**config.mk**
```make
export PLATFORM = asap7
export DESIGN_NAME = lcd_req_arbiter
export DESIGN_NICKNAME = d
export VERILOG_FILES = /design/src/rtl/lcd_req_arbiter.sv
export SDC_FILE = /design/constraint.sdc
export NUM_CORES = 1
export LEC_CHECK = 0
export ABC_AREA = 1
export BUFFER_PORTS_ARGS = -buffer_cell BUFx2_ASAP7_75t_R
export CAP_MARGIN = 20
export CORE_AREA = 3 3 12.2 12.4
export CORNER = BC
export DETAILED_ROUTE_END_ITERATION = 8
export DIE_AREA = 0 0 15.2 15.4
export PLACE_DENSITY = 0.86
export SKIP_LAST_GASP = 1
export SLEW_MARGIN = 10
export SYNTH_ARGS = -nofsm -noshare
export SYNTH_HDL_FRONTEND = slang
export SYNTH_SLANG_ARGS = --single-unit
```
**constraint.sdc**
```tcl
# times in ps, capacitances in fF
create_clock -name clk -period 460 [get_ports clk]
set_input_delay 138 -clock clk [delete_from_list [all_inputs] [get_ports clk]]
set_output_delay 138 -clock clk [all_outputs]
set_load 2 [all_outputs]
```
**src/rtl/lcd_req_arbiter.sv**
```systemverilog
// Round-robin arbiter that shares one L1602A LCD controller between NREQ requesters.
// Grants one op at a time, strobes the controller, and follows lcd_rdy through busy and done.
module lcd_req_arbiter #(
    parameter int NREQ         = 4,
    parameter int OP_W         = 6,
    parameter int BUSY_TIMEOUT = 64,
    parameter int TO_W         = 8,
    localparam int IDX_W       = (NREQ > 1) ? $clog2(NREQ) : 1
) (
    input  logic                 clk,
    input  logic                 rst,
    input  logic [NREQ-1:0]      req,
    input  logic [NREQ-1:0]      lock,
    input  logic [NREQ*OP_W-1:0] req_op,
    input  logic [NREQ*8-1:0]    req_data,
    output logic [NREQ-1:0]      ack,
    output logic [NREQ-1:0]      done,
    output logic                 err,
    output logic [NREQ-1:0]      grant,
    output logic [OP_W-1:0]      lcd_op,
    output logic [7:0]           lcd_data,
    output logic                 lcd_enable,
    input  logic                 lcd_rdy
);

    // Handshake: req[i] is a level held until ack[i]. ack[i] is a one-cycle pulse
    // meaning op/data were latched; req[i] still high the cycle after ack[i] is a
    // new request, eligible once done[i] (or err) closes the current op.

    typedef enum logic [1:0] {
        IDLE      = 2'd0,
        ISSUE     = 2'd1,
        WAIT_BUSY = 2'd2,
        WAIT_DONE = 2'd3
    } state_t;

    state_t           state;
    logic [IDX_W-1:0] owner;
    logic [IDX_W-1:0] rr_ptr;
    logic             lock_hold;
    logic [TO_W-1:0]  to_cnt;

    logic             cand_found;
    logic [IDX_W-1:0] cand_idx;
    logic             lock_release;

    function automatic logic [NREQ-1:0] onehot(input logic [IDX_W-1:0] i);
        logic [NREQ-1:0] v;
        v    = '0;
        v[i] = 1'b1;
        return v;
    endfunction

    // While locked only the owner may win; otherwise search upward from rr_ptr+1.
    always_comb begin
        cand_found = 1'b0;
        cand_idx   = '0;
        if (lock_hold) begin
            cand_found = req[owner];
            cand_idx   = owner;
        end else begin
            for (int i = 1; i <= NREQ; i++) begin
                if (!cand_found && req[(int'(rr_ptr) + i) % NREQ]) begin
                    cand_found = 1'b1;
                    cand_idx   = IDX_W'((int'(rr_ptr) + i) % NREQ);
                end
            end
        end
    end

    assign lock_release = lock_hold && !lock[owner] && !req[owner];

    always_ff @(posedge clk or posedge rst) begin
        if (rst) begin
            state      <= IDLE;
            owner      <= '0;
            rr_ptr     <= IDX_W'(NREQ - 1);
            lock_hold  <= 1'b0;
            to_cnt     <= '0;
            ack        <= '0;
            done       <= '0;
            err        <= 1'b0;
            grant      <= '0;
            lcd_op     <= '0;
            lcd_data   <= '0;
            lcd_enable <= 1'b0;
        end else begin
            ack        <= '0;
            done       <= '0;
            err        <= 1'b0;
            lcd_enable <= 1'b0;
            case (state)
                IDLE: begin
                    if (lock_release) begin
                        lock_hold <= 1'b0;
                        grant     <= '0;
                    end else if (lcd_rdy && cand_found) begin
                        lcd_op   <= req_op[cand_idx*OP_W +: OP_W];
                        lcd_data <= req_data[cand_idx*8 +: 8];
                        ack      <= onehot(cand_idx);
                        grant    <= onehot(cand_idx);
                        owner    <= cand_idx;
                        rr_ptr   <= cand_idx;
                        state    <= ISSUE;
                    end
                end
                ISSUE: begin
                    lcd_enable <= 1'b1;
                    to_cnt     <= '0;
                    state      <= WAIT_BUSY;
                end
                WAIT_BUSY: begin
                    // A falling lcd_rdy beats a timeout on the same edge.
                    if (!lcd_rdy) begin
                        state <= WAIT_DONE;
                    end else if (to_cnt == TO_W'(BUSY_TIMEOUT - 1)) begin
                        err       <= 1'b1;
                        grant     <= '0;
                        lock_hold <= 1'b0;
                        state     <= IDLE;
                    end else begin
                        to_cnt <= to_cnt + 1'b1;
                    end
                end
                WAIT_DONE: begin
                    // No timeout here: controller init ops can take milliseconds.
                    if (lcd_rdy) begin
                        done      <= onehot(owner);
                        lock_hold <= lock[owner];
                        if (!lock[owner]) begin
                            grant <= '0;
                        end
                        state <= IDLE;
                    end
                end
                default: state <= IDLE;
            endcase
        end
    end

endmodule

```
==> metrics.txt, run 1 <==
# TYPE chip_impl_metric gauge
chip_impl_info{name="outcome",value="finished, final reports clean"} 1
chip_impl_metric{name="setup_tns",unit="ps"} 0
chip_impl_metric{name="maxcap_violations",unit=""} 0
chip_impl_metric{name="place_congestion",unit=""} 0.536
chip_impl_metric{name="setup_violations",unit=""} 0
chip_impl_info{name="hold_path_class",value="reg -> reg"} 1
chip_impl_metric{name="grt_pass1_vias",unit=""} 3445
chip_impl_metric{name="vias",unit=""} 3531
chip_impl_metric{name="die_area",unit="um^2"} 234
chip_impl_metric{name="io_pins",unit=""} 95
chip_impl_info{name="layout.cells.most_common_list",value="NAND2x1_ASAP7_75t_R, BUFx2_ASAP7_75t_R, INVx1_ASAP7_75t_R, OAI21x1_ASAP7_75t_R"} 1
chip_impl_metric{name="route.detailed.vias_per_inst",unit=""} 5.98
chip_impl_info{name="cts_root_buffer",value="BUFx2_ASAP7_75t_R"} 1
chip_impl_metric{name="filler_cell_count",unit=""} 455
chip_impl_metric{name="report.final.slew_viol_count",unit=""} 0
chip_impl_metric{name="mean_instance_size_in_the_synthesized_netlist",unit="um^2"} 0.122
chip_impl_metric{name="num_antenna_cells",unit=""} 0
chip_impl_metric{name="cts.clk_slew.worst_paths",unit="ps"} 28
chip_impl_info{name="critical_path_sink",value="lcd_op[4]"} 1
chip_impl_metric{name="cts-htree-levels",unit=""} 2
chip_impl_metric{name="grt_max_degree",unit=""} 31
chip_impl_metric{name="routedWlPerCell",unit="um"} 1.84
chip_impl_metric{name="ctsHoldBuffers",unit=""} 0
chip_impl_metric{name="syn2layout_area_growth",unit="%"} 20.8
chip_impl_metric{name="dp_hpwl",unit="um"} 933
chip_impl_metric{name="vdd.ir_drop.worst",unit="uV"} 7340
chip_impl_metric{name="worst_ep_arrival_time",unit="ps"} 365
chip_impl_metric{name="drt_pass1_iterations",unit=""} 4
chip_impl_metric{name="synth-warning-count",unit=""} 1
chip_impl_metric{name="finalCriticalPeriod",unit="ps"} 337
chip_impl_metric{name="post_synth_inst_count",unit=""} 392
chip_impl_info{name="dominantRegCellSynth",value="DFFASRHQNx1_ASAP7_75t_R"} 1
chip_impl_metric{name="port_buffers",unit=""} 94
chip_impl_metric{name="grt-ovfl-total",unit=""} 0
chip_impl_metric{name="fmaxAchievable",unit="MHz"} 2970
chip_impl_info{name="cp-startpoint",value="rr_ptr[0]"} 1
chip_impl_metric{name="post_cts.resized_instances",unit=""} 0
chip_impl_metric{name="yosys_register_bits",unit=""} 43
chip_impl_metric{name="floorplan_die_width",unit="um"} 15.2
chip_impl_metric{name="worst-slew-pin-transition",unit="ps"} 171
chip_impl_metric{name="final_layout_size_suffix_gt1_share",unit="%"} 27.3
chip_impl_metric{name="critical_path_peak_fanout",unit=""} 16
chip_impl_metric{name="leakage",unit="uW"} 0.0301
chip_impl_metric{name="wl_m4",unit="um"} 269
chip_impl_info{name="rsz_0062_raised_after_global_routing",value="no"} 1
chip_impl_info{name="synthDominantAreaCellType",value="DFFASRHQNx1_ASAP7_75t_R"} 1
chip_impl_metric{name="power-per-cell-area",unit="mW/mm^2"} 18800
chip_impl_metric{name="die_h",unit="um"} 15.4
chip_impl_metric{name="post_cts.repair.setup_buffers",unit=""} 0
chip_impl_metric{name="wire_length_of_the_first_global_routing_pass",unit="um"} 1730
chip_impl_metric{name="clockBufferDepth",unit=""} 2
chip_impl_metric{name="reg2reg_setup_slack",unit="ps"} 123
chip_impl_info{name="tritoncts",value="done"} 1
chip_impl_metric{name="hold_violations",unit=""} 0
chip_impl_info{name="start_of_the_worst_register_to_register_path",value="rr_ptr[0]"} 1
chip_impl_metric{name="yosysUniqueCellTypes",unit=""} 32
chip_impl_info{name="worst_r2r_endpoint",value="lcd_op[4]"} 1
chip_impl_metric{name="p_total",unit="uW"} 1090
chip_impl_metric{name="antenna_left",unit=""} 0
chip_impl_metric{name="clock_sink_count",unit=""} 43
chip_impl_metric{name="core-area",unit="um^2"} 81.3
chip_impl_metric{name="rows",unit=""} 33
chip_impl_metric{name="clk_latency",unit="ps"} 40
chip_impl_metric{name="whs_path_depth",unit=""} 1
chip_impl_info{name="mostFrequentLayoutCell",value="NAND2x1_ASAP7_75t_R"} 1
chip_impl_metric{name="synthesis.area",unit="um^2"} 47.9
chip_impl_info{name="cp-end-kind",value="flip-flop"} 1
chip_impl_info{name="synth.top_cells.by_area",value="DFFASRHQNx1_ASAP7_75t_R, NAND2x1_ASAP7_75t_R, OAI21x1_ASAP7_75t_R"} 1
chip_impl_metric{name="critical_path_required",unit="ps"} 488
chip_impl_metric{name="detail_route.wirelength.m2",unit="um"} 311
chip_impl_metric{name="finalNetCount",unit=""} 590
chip_impl_metric{name="tritoncts.num_buffers",unit=""} 5
chip_impl_metric{name="drtIter0Drc",unit=""} 74
chip_impl_metric{name="r2r.worst_path.cells",unit=""} 13
chip_impl_metric{name="synth.yosys.seq_area_share",unit="%"} 34.0
chip_impl_info{name="type_of_the_worst_setup_path",value="reg -> reg"} 1
chip_impl_metric{name="start_util",unit="%"} 59.0
chip_impl_metric{name="fin_worst_skew",unit="ps"} 3.15
chip_impl_metric{name="track_usage",unit="%"} 5.67
chip_impl_metric{name="relSlewSlack",unit="%"} 46.6
chip_impl_metric{name="totalWireLength",unit="um"} 1090
chip_impl_metric{name="post-route-drc-count",unit=""} 0
chip_impl_metric{name="synthArstFlopShare",unit="%"} 100
chip_impl_metric{name="wl_m3",unit="um"} 459
chip_impl_metric{name="final.period_utilization",unit="%"} 73.3
chip_impl_info{name="startpoint_type_of_the_worst_setup_path",value="flip-flop"} 1
chip_impl_metric{name="netlist.area_leader.share",unit="%"} 34.0
[stage by stage]
| stage | setup slack (ps) | cell area, um^2 | instances | util, % | hold slack (ps) |
|---|---|---|---|---|---|
| 2_1_floorplan | 148 | 49.8 | 434 | - | 39.1 |
| 3_3_place_gp | 94.7 | 57.3 | 582 | 70.5 | 40.7 |
| 6_report | 123 | 57.9 | 590 | 71.2 | 41.4 |
| 4_1_cts | 124 | 57.9 | 590 | 71.2 | 41.7 |
| 3_5_place_dp | 91.0 | 57.3 | 582 | 70.5 | 41.2 |
| 5_1_grt | 108 | 57.9 | 590 | 71.2 | 43.7 |
[synthesized netlist by cell type (2+ instances only)]
master,n
BUFx2_ASAP7_75t_R,4
BUFx4f_ASAP7_75t_R,2
OA21x2_ASAP7_75t_R,6
AO21x1_ASAP7_75t_R,4
DFFASRHQNx1_ASAP7_75t_R,43
NAND3x1_ASAP7_75t_R,2
XNOR2x2_ASAP7_75t_R,2
BUFx3_ASAP7_75t_R,8
INVx1_ASAP7_75t_R,54
AOI21x1_ASAP7_75t_R,7
AND2x2_ASAP7_75t_R,10
BUFx6f_ASAP7_75t_R,3
OR5x1_ASAP7_75t_R,5
NOR2x2_ASAP7_75t_R,2
NAND2x1_ASAP7_75t_R,112
AO21x2_ASAP7_75t_R,2
NOR2x1_ASAP7_75t_R,31
AND4x1_ASAP7_75t_R,2
OAI21x1_ASAP7_75t_R,52
NAND2x2_ASAP7_75t_R,3
AND3x1_ASAP7_75t_R,22
XOR2x2_ASAP7_75t_R,4
INVx2_ASAP7_75t_R,3
[critical path: stages, from the launching register on]
cell and delay [ps]:
DFFASRHQNx1_ASAP7_75t_R 100, INVx3_ASAP7_75t_R 26, NAND2x1_ASAP7_75t_R 15, AOI21x1_ASAP7_75t_R 16
NOR2x2_ASAP7_75t_R 16, INVx1_ASAP7_75t_R 14, NOR2x1_ASAP7_75t_R 11, NOR2x1_ASAP7_75t_R 10
OAI21x1_ASAP7_75t_R 40, BUFx6f_ASAP7_75t_R 29, NAND2x1_ASAP7_75t_R 9, NAND2x1_ASAP7_75t_R 11
OAI21x1_ASAP7_75t_R 9, OAI21x1_ASAP7_75t_R 11
[state kept, by name, summed over array words and instances (netlist names)]
signal / count
state: 2
grant: 4
lcd_enable: 1
to_cnt: 8
err: 1
done: 4
lock_hold: 1
rr_ptr: 2
ack: 4
lcd_data: 8
lcd_op: 6
owner: 2
[layer usage]
layer,track usage [%],vias up,share of wire [%]
M1,-,1441,-
M2,10.3,1838,29
M3,9.62,217,42
M4,6.88,33,25
M5,1.56,2,4.1
M6,0,0,0
M7,0,-,0
[layout make-up]
cell class / count / area, um^2 / share of cell area (%)
inverters: 58 / 2.61 / 4.51
tie cells: 43 / 1.88 / 3.25
flip-flops and latches: 43 / 16.3 / 28.1
clock inverters: 2 / 0.146 / 0.252
clock buffers: 6 / 0.437 / 0.755
multi-input cells: 272 / 27.1 / 46.7
well taps: 66 / 1.92 / 3.32
repair buffers: 100 / 7.55 / 13.0
[power by group]
group	leakage (uW)	internal [uW]	switching (uW)
registers	0.00464	188	55.5
logic	0.0251	293	485
clock network	0.000359	20.1	47.2
[kinds of logic (layout without fill, tap and decap cells)]
kind of cell | count (synthesis) | after routing | share of synthesized area, %
buffers and inverters | 76 | 166 | 9.46
other | 1 | 43 | 0.0912
DFF | 43 | 43 | 34.0
AOI/OAI and AO/OA | 75 | 75 | 18.2
and+or+nand+nor | 191 | 191 | 36.3
xor gates and xnor gates | 6 | 6 | 2.01
[how the worst min path moves through the flow]
stage                         start        end  slack [ps]
after detailed placement  to_cnt[7]  to_cnt[7]          41
final                     to_cnt[7]  to_cnt[7]          41
after floorplan           to_cnt[7]  to_cnt[7]          39
after global placement    to_cnt[7]  to_cnt[7]          41
after CTS                 to_cnt[7]  to_cnt[7]          42
after global routing      to_cnt[7]  to_cnt[7]          44
No activity file was read; power rests on OpenSTA's default activity.
==> run 2: changes to the inputs <==
--- a/config.mk
+++ b/config.mk
@@ -8,11 +8,11 @@
 export ABC_AREA = 1
 export BUFFER_PORTS_ARGS = -buffer_cell BUFx2_ASAP7_75t_R
 export CAP_MARGIN = 20
-export CORE_AREA = 3 3 12.2 12.4
+export CORE_AREA = 3 3 12.9 13.1
 export CORNER = BC
 export DETAILED_ROUTE_END_ITERATION = 8
-export DIE_AREA = 0 0 15.2 15.4
-export PLACE_DENSITY = 0.86
+export DIE_AREA = 0 0 15.9 16.1
+export PLACE_DENSITY = 0.79
 export SKIP_LAST_GASP = 1
 export SLEW_MARGIN = 10
 export SYNTH_ARGS = -nofsm -noshare
==> constraint.sdc (replaced) <==
# times in ps, capacitances in fF
create_clock -name clk -period 310 [get_ports clk]
set_input_delay 93 -clock clk [delete_from_list [all_inputs] [get_ports clk]]
set_output_delay 93 -clock clk [all_outputs]
set_load 2 [all_outputs]
==> metrics.txt, run 2 (synthesized netlist as in run 1, its figures left out) <==
# TYPE chip_impl_metric gauge
chip_impl_metric{name="setup_tns",unit="ps"} 0
chip_impl_metric{name="final.period_utilization",unit="%"} 88.7
chip_impl_metric{name="totalWireLength",unit="um"} 1120
chip_impl_metric{name="fin_worst_skew",unit="ps"} 4.11
chip_impl_metric{name="register_area",unit="um^2"} 16.3
chip_impl_metric{name="post_cts.resized_instances",unit=""} 0
chip_impl_metric{name="cts-htree-levels",unit=""} 2
chip_impl_metric{name="wl_m3",unit="um"} 473
chip_impl_metric{name="area_used_by_multi_input_combinational_logic",unit="um^2"} 27.1
chip_impl_metric{name="worst-slew-pin-transition",unit="ps"} 84.5
chip_impl_metric{name="io_pins",unit=""} 95
chip_impl_metric{name="clk_latency",unit="ps"} 40
chip_impl_metric{name="antenna_left",unit=""} 0
chip_impl_info{name="type_of_the_worst_setup_path",value="reg -> reg"} 1
chip_impl_info{name="cts_root_buffer",value="BUFx2_ASAP7_75t_R"} 1
chip_impl_metric{name="report.final.slew_viol_count",unit=""} 0
chip_impl_metric{name="routedWlPerCell",unit="um"} 1.85
chip_impl_metric{name="vdd.ir_drop.worst",unit="uV"} 10000
chip_impl_metric{name="die_h",unit="um"} 16.1
chip_impl_metric{name="final_layout_size_suffix_gt1_share",unit="%"} 28.2
chip_impl_metric{name="fmaxAchievable",unit="MHz"} 3640
chip_impl_metric{name="grt_max_degree",unit=""} 31
chip_impl_metric{name="critical_path_peak_fanout",unit=""} 30
chip_impl_metric{name="combinationalPowerShare",unit="%"} 71.9
chip_impl_metric{name="start_util",unit="%"} 50.2
chip_impl_info{name="startpoint_type_of_the_worst_setup_path",value="flip-flop"} 1
chip_impl_metric{name="power.share.switching",unit="%"} 53.2
chip_impl_metric{name="finalNetCount",unit=""} 597
chip_impl_metric{name="finalWorstSetupSlack",unit="ps"} 35.0
chip_impl_info{name="outcome",value="finished, final reports clean"} 1
chip_impl_metric{name="post-route-drc-count",unit=""} 0
chip_impl_metric{name="seq_power_share",unit="%"} 20.8
chip_impl_info{name="tritoncts",value="done"} 1
chip_impl_metric{name="core-area",unit="um^2"} 95.5
chip_impl_metric{name="wire_length_of_the_first_global_routing_pass",unit="um"} 1750
chip_impl_metric{name="place_congestion",unit=""} 0.552
chip_impl_metric{name="grt_pass1_vias",unit=""} 3512
chip_impl_metric{name="track_usage",unit="%"} 5.29
chip_impl_info{name="hold_path_class",value="reg -> reg"} 1
chip_impl_metric{name="worst_ep_arrival_time",unit="ps"} 302
chip_impl_metric{name="place.detailed.instances",unit=""} 595
chip_impl_metric{name="detail_route.wirelength.m2",unit="um"} 335
chip_impl_metric{name="grt-ovfl-total",unit=""} 0
chip_impl_metric{name="drtIter0Drc",unit=""} 57
chip_impl_metric{name="num_antenna_cells",unit=""} 0
chip_impl_metric{name="clock_sink_count",unit=""} 43
chip_impl_metric{name="tritoncts.num_buffers",unit=""} 5
chip_impl_metric{name="syn2layout_area_growth",unit="%"} 23.0
chip_impl_info{name="layout.cells.most_common_list",value="NAND2x1_ASAP7_75t_R, BUFx2_ASAP7_75t_R, INVx1_ASAP7_75t_R, OAI21x1_ASAP7_75t_R"} 1
chip_impl_metric{name="dp_hpwl",unit="um"} 963
chip_impl_metric{name="leakage",unit="uW"} 0.0311
chip_impl_metric{name="cts.clk_slew.worst_paths",unit="ps"} 29
chip_impl_metric{name="hold_violations",unit=""} 0
chip_impl_metric{name="drt_pass1_iterations",unit=""} 4
chip_impl_metric{name="filler_cell_count",unit=""} 587
chip_impl_metric{name="critical_path_required",unit="ps"} 337
chip_impl_info{name="leading_registers_by_flop_count",value="lcd_data: 8 flops, to_cnt: 8 flops, lcd_op: 6 flops"} 1
chip_impl_metric{name="power.net_switching",unit="uW"} 879
chip_impl_metric{name="wl_m4",unit="um"} 256
chip_impl_metric{name="ctsHoldBuffers",unit=""} 0
chip_impl_metric{name="relSlewSlack",unit="%"} 73.6
chip_impl_metric{name="finalCriticalPeriod",unit="ps"} 275
chip_impl_metric{name="p_clk_share",unit="%"} 7.2
chip_impl_metric{name="maxcap_violations",unit=""} 0
chip_impl_metric{name="port_buffers",unit=""} 94
chip_impl_metric{name="internal_power",unit="uW"} 775
chip_impl_metric{name="vias",unit=""} 3522
chip_impl_metric{name="setup_violations",unit=""} 0
chip_impl_metric{name="instances_no_fill",unit=""} 603
chip_impl_metric{name="finish.utilization",unit="%"} 61.7
chip_impl_metric{name="die_area",unit="um^2"} 256
chip_impl_metric{name="clockBufferDepth",unit=""} 2
chip_impl_info{name="cp-end-kind",value="flip-flop"} 1
chip_impl_metric{name="post_cts.repair.setup_buffers",unit=""} 0
chip_impl_metric{name="p_total",unit="uW"} 1650
chip_impl_metric{name="floorplan_die_width",unit="um"} 15.9
chip_impl_metric{name="route.detailed.vias_per_inst",unit=""} 5.84
chip_impl_info{name="rsz_0062_raised_after_global_routing",value="no"} 1
chip_impl_metric{name="rows",unit=""} 36
chip_impl_info{name="mostFrequentLayoutCell",value="NAND2x1_ASAP7_75t_R"} 1
chip_impl_metric{name="dp_slack",unit="ps"} 13.2
chip_impl_metric{name="power-per-cell-area",unit="mW/mm^2"} 28000
## run 2: cell count changes in the layout (fill, tap and decap cells not counted)
cell / previous run / this run
BUFx3_ASAP7_75t_R: 3 / 8
BUFx6f_ASAP7_75t_R: 3 / 5
INVx3_ASAP7_75t_R: 3 / 1
BUFx12_ASAP7_75t_R: 0 / 1
BUFx2_ASAP7_75t_R: 100 / 101
## run 2: final timing paths
path / startpoint / endpoint / slack [ps] / depth (start not counted)
setup / recovery: rr_ptr[0] / lcd_op[1] / 35 / 12
max in group asynchronous: rst / state[1] / 178 / 3
hold reg to reg: to_cnt[7] / to_cnt[7] / 42 / 1
hold / removal: to_cnt[7] / to_cnt[7] / 42 / 1
setup reg to reg: rr_ptr[0] / lcd_op[1] / 35 / 12
min in group asynchronous: rst / lcd_op[1] / 66 / 2
## run 2: layout make-up
cell class,instances,area share [%]
tie cells,43,3.19
repair buffers,107,14.0
inverters,58,4.43
well taps,72,3.56
multi-input cells,272,45.9
flip-flops and latches,43,27.6
clock buffers,8,1.26
## run 2: layer usage
| metal | vias up | track usage (%) | part of all wire, % |
|---|---|---|---|
| M5 | 0 | 1.52 | 4.6 |
| M4 | 33 | 6.16 | 23 |
| M1 | 1455 | - | - |
| M6 | 0 | 0 | 0 |
| M2 | 1833 | 9.56 | 30 |
| M7 | - | 0 | 0 |
| M3 | 201 | 9.17 | 42 |
## run 2: power by group through the flow
stage               Sequential, uW  Clock (uW)  Combinational [uW]
floorplan                      327           0                1080
detailed placement             352           0                1200
global route                   350         126                1260
global placement               350           0                1180
finish                         345         119                1190
CTS                            345         121                1200
## run 2: worst max-delay path: stages (launching register included)
cell                     delay [ps]
DFFASRHQNx1_ASAP7_75t_R          47
BUFx3_ASAP7_75t_R                25
INVx3_ASAP7_75t_R                16
NAND2x1_ASAP7_75t_R               9
AOI21x1_ASAP7_75t_R              18
NOR2x2_ASAP7_75t_R               18
NAND2x1_ASAP7_75t_R              16
NOR2x1_ASAP7_75t_R               11
AOI21x1_ASAP7_75t_R              11
AOI21x1_ASAP7_75t_R              16
BUFx6f_ASAP7_75t_R               24
AND3x1_ASAP7_75t_R               22
OAI21x1_ASAP7_75t_R               9
## run 2: per-stage QoR
stage / hold WS, ps / area (um^2)
floorplan: 39.1 / 49.8
global placement: 41.0 / 58.2
detailed placement: 42.0 / 58.2
CTS: 42.7 / 59.0
global route: 44.4 / 59.0
finish: 42.4 / 59.0
==> run 3: changes to the inputs <==
--- a/config.mk
+++ b/config.mk
@@ -12,7 +12,8 @@
 export CORNER = BC
 export DETAILED_ROUTE_END_ITERATION = 8
 export DIE_AREA = 0 0 15.9 16.1
-export PLACE_DENSITY = 0.79
+export GPL_TIMING_DRIVEN = 0
+export PLACE_DENSITY = 0.84
 export SKIP_LAST_GASP = 1
 export SLEW_MARGIN = 10
 export SYNTH_ARGS = -nofsm -noshare
==> metrics.txt, run 3 (synthesized netlist as in run 1, its figures left out) <==
# TYPE chip_impl_metric gauge
chip_impl_info{name="outcome",value="finished, final reports clean"} 1
chip_impl_info{name="cts_root_buffer",value="BUFx2_ASAP7_75t_R"} 1
chip_impl_metric{name="final.period_utilization",unit="%"} 83.6
chip_impl_metric{name="final_layout_size_suffix_gt1_share",unit="%"} 29.2
chip_impl_metric{name="die_area",unit="um^2"} 256
chip_impl_info{name="worst_r2r_endpoint",value="lcd_data[5]"} 1
chip_impl_metric{name="core-area",unit="um^2"} 95.5
chip_impl_info{name="crit_path_top_delay_cell",value="BUFx4f_ASAP7_75t_R"} 1
chip_impl_info{name="tritoncts",value="done"} 1
chip_impl_info{name="hold_path_class",value="reg -> reg"} 1
chip_impl_metric{name="vdd.ir_drop.worst",unit="uV"} 7570
chip_impl_metric{name="cts.clk_slew.worst_paths",unit="ps"} 28
chip_impl_metric{name="relSlewSlack",unit="%"} 63.4
chip_impl_metric{name="clockBufferDepth",unit=""} 2
chip_impl_metric{name="ctsHoldBuffers",unit=""} 0
chip_impl_metric{name="finish.utilization",unit="%"} 62.7
chip_impl_metric{name="setup_tns",unit="ps"} 0
chip_impl_metric{name="power-per-cell-area",unit="mW/mm^2"} 28500
chip_impl_metric{name="post_cts.repair.setup_buffers",unit=""} 0
chip_impl_metric{name="port_buffers",unit=""} 94
chip_impl_info{name="leading_registers_by_flop_count",value="lcd_data: 8 flops, to_cnt: 8 flops, lcd_op: 6 flops"} 1
chip_impl_metric{name="clock_sink_count",unit=""} 43
chip_impl_metric{name="cts-htree-levels",unit=""} 2
chip_impl_metric{name="tritoncts.num_buffers",unit=""} 5
chip_impl_metric{name="report.final.slew_viol_count",unit=""} 0
chip_impl_info{name="startpoint_type_of_the_worst_setup_path",value="input port"} 1
chip_impl_metric{name="vias",unit=""} 3655
chip_impl_info{name="layout.cells.most_common_list",value="NAND2x1_ASAP7_75t_R, BUFx2_ASAP7_75t_R, INVx1_ASAP7_75t_R, OAI21x1_ASAP7_75t_R"} 1
chip_impl_metric{name="place_congestion",unit=""} 0.539
chip_impl_info{name="critical-path-top-cell-by-count",value="INVx1_ASAP7_75t_R"} 1
chip_impl_metric{name="reg2reg_setup_slack",unit="ps"} 52
chip_impl_metric{name="routedWlPerCell",unit="um"} 1.86
chip_impl_info{name="cp-end-kind",value="flip-flop"} 1
chip_impl_metric{name="num_antenna_cells",unit=""} 0
chip_impl_metric{name="finalCriticalPeriod",unit="ps"} 259
chip_impl_metric{name="route.detailed.vias_per_inst",unit=""} 5.99
chip_impl_metric{name="clk_latency",unit="ps"} 42
chip_impl_metric{name="drtIter0Drc",unit=""} 58
chip_impl_info{name="mostFrequentLayoutCell",value="NAND2x1_ASAP7_75t_R"} 1
chip_impl_metric{name="leakage",unit="uW"} 0.0319
chip_impl_metric{name="io_pins",unit=""} 95
chip_impl_info{name="type_of_the_worst_setup_path",value="in -> reg"} 1
chip_impl_metric{name="critical_path_required",unit="ps"} 338
chip_impl_info{name="worstPathCellList",value="BUFx2 -> INVx1 -> OAI21x1 -> NOR2x2 -> AND4x1 -> INVx1 -> NAND2x1 -> NOR2x1 -> INVx2 -> BUFx4f -> AO21x2"} 1
chip_impl_metric{name="antenna_left",unit=""} 0
chip_impl_metric{name="wire_length_of_the_first_global_routing_pass",unit="um"} 1800
chip_impl_info{name="critical_path_sink",value="owner[1]"} 1
chip_impl_metric{name="start_util",unit="%"} 50.2
chip_impl_metric{name="fmaxAchievable",unit="MHz"} 3860
chip_impl_metric{name="grt_pass1_vias",unit=""} 3480
chip_impl_metric{name="timing.critical_path.slowest_cell_delay",unit="ps"} 26
chip_impl_metric{name="grt_max_degree",unit=""} 18
chip_impl_metric{name="worst-slew-pin-transition",unit="ps"} 117
chip_impl_metric{name="floorplan_die_width",unit="um"} 15.9
chip_impl_info{name="cp-startpoint",value="req[0]"} 1
chip_impl_metric{name="fin_worst_skew",unit="ps"} 5.55
chip_impl_metric{name="filler_cell_count",unit=""} 512
chip_impl_metric{name="post_cts.resized_instances",unit=""} 0
chip_impl_metric{name="die_h",unit="um"} 16.1
chip_impl_metric{name="post-route-drc-count",unit=""} 0
chip_impl_metric{name="drt_pass1_iterations",unit=""} 4
chip_impl_metric{name="setup_violations",unit=""} 0
chip_impl_metric{name="worst_ep_arrival_time",unit="ps"} 287
chip_impl_metric{name="hold_violations",unit=""} 0
chip_impl_metric{name="critical_path_peak_fanout",unit=""} 10
chip_impl_metric{name="dp_hpwl",unit="um"} 983
chip_impl_metric{name="track_usage",unit="%"} 5.41
chip_impl_metric{name="totalWireLength",unit="um"} 1140
chip_impl_metric{name="finalNetCount",unit=""} 604
chip_impl_metric{name="syn2layout_area_growth",unit="%"} 25.0
chip_impl_metric{name="r2r.worst_path.cells",unit=""} 12
chip_impl_info{name="start_of_the_worst_register_to_register_path",value="rr_ptr[0]"} 1
chip_impl_metric{name="grt-ovfl-total",unit=""} 0
chip_impl_info{name="rsz_0062_raised_after_global_routing",value="no"} 1
chip_impl_metric{name="maxcap_violations",unit=""} 0
chip_impl_metric{name="rows",unit=""} 36
==> run 3: cell types whose count changed in the layout (fill, tap and decap cells not counted), sizes merged <==
cell	change
BUF	+6
INV	+1
==> run 3: report_power, final <==
| group | internal, uW | switching [uW] |
|---|---|---|
| clock network | 60.1 | 69.7 |
| registers | 279 | 45.8 |
| logic | 467 | 785 |
==> run 3: worst max-delay path: cells and delay by family <==
kind | cells | cell delay (ps)
AOI/OAI and AO/OA | 2 | 34
and+or+nand+nor | 4 | 67
buffers and inverters | 5 | 87
==> run 3: per-stage QoR <==
step | cell area, um^2 | total power [uW] | instances | worst slack (ps) | hold slack [ps]
after CTS | 59.9 | 1710 | 610 | 51.9 | 42.1
after floorplan | 49.8 | 1400 | 434 | 43.0 | 39.1
after detailed placement | 59.1 | 1590 | 602 | 8.85 | 41.6
final | 59.9 | 1710 | 610 | 51.0 | 41.9
after global placement | 58.7 | 1570 | 600 | 10.5 | 41.1
after global routing | 59.9 | 1780 | 610 | 43.3 | 43.6
==> run 3: how the worst min path moves through the flow <==
| stage | end | from | slack [ps] | depth (start not counted) |
|---|---|---|---|---|
| 6_report | to_cnt[7] | to_cnt[7] | 42 | 1 |
| 5_1_grt | to_cnt[7] | to_cnt[7] | 44 | 1 |
| 4_1_cts | to_cnt[7] | to_cnt[7] | 42 | 1 |
| 3_5_place_dp | to_cnt[7] | to_cnt[7] | 42 | 1 |
| 3_3_place_gp | to_cnt[7] | to_cnt[7] | 41 | 1 |
| 2_1_floorplan | to_cnt[7] | to_cnt[7] | 39 | 1 |
==> run 3: final cells by class <==
class | instances | area, um^2 | area share (%)
sequential | 43 | 16.3 | 27.2
timing repair buffer | 96 | 7.20 | 12.0
clock buffer | 7 | 0.773 | 1.29
tap | 72 | 2.10 | 3.50
buffer | 18 | 1.92 | 3.21
clock inverter | 1 | 0.0729 | 0.122
tie | 43 | 1.88 | 3.14
inverter | 58 | 2.61 | 4.36
multi-input combinational | 272 | 27.1 | 45.2
==> run 3: metal layers <==
layer,wire length (um),GRT usage (%),vias to the layer above,part of all wire (%)
M4,276,6.72,41,24
M7,0,0,-,0
M5,45,1.41,0,4.0
M2,342,9.82,1915,30
M1,-,-,1469,-
M6,0,0,0,0
M3,471,9.16,230,41
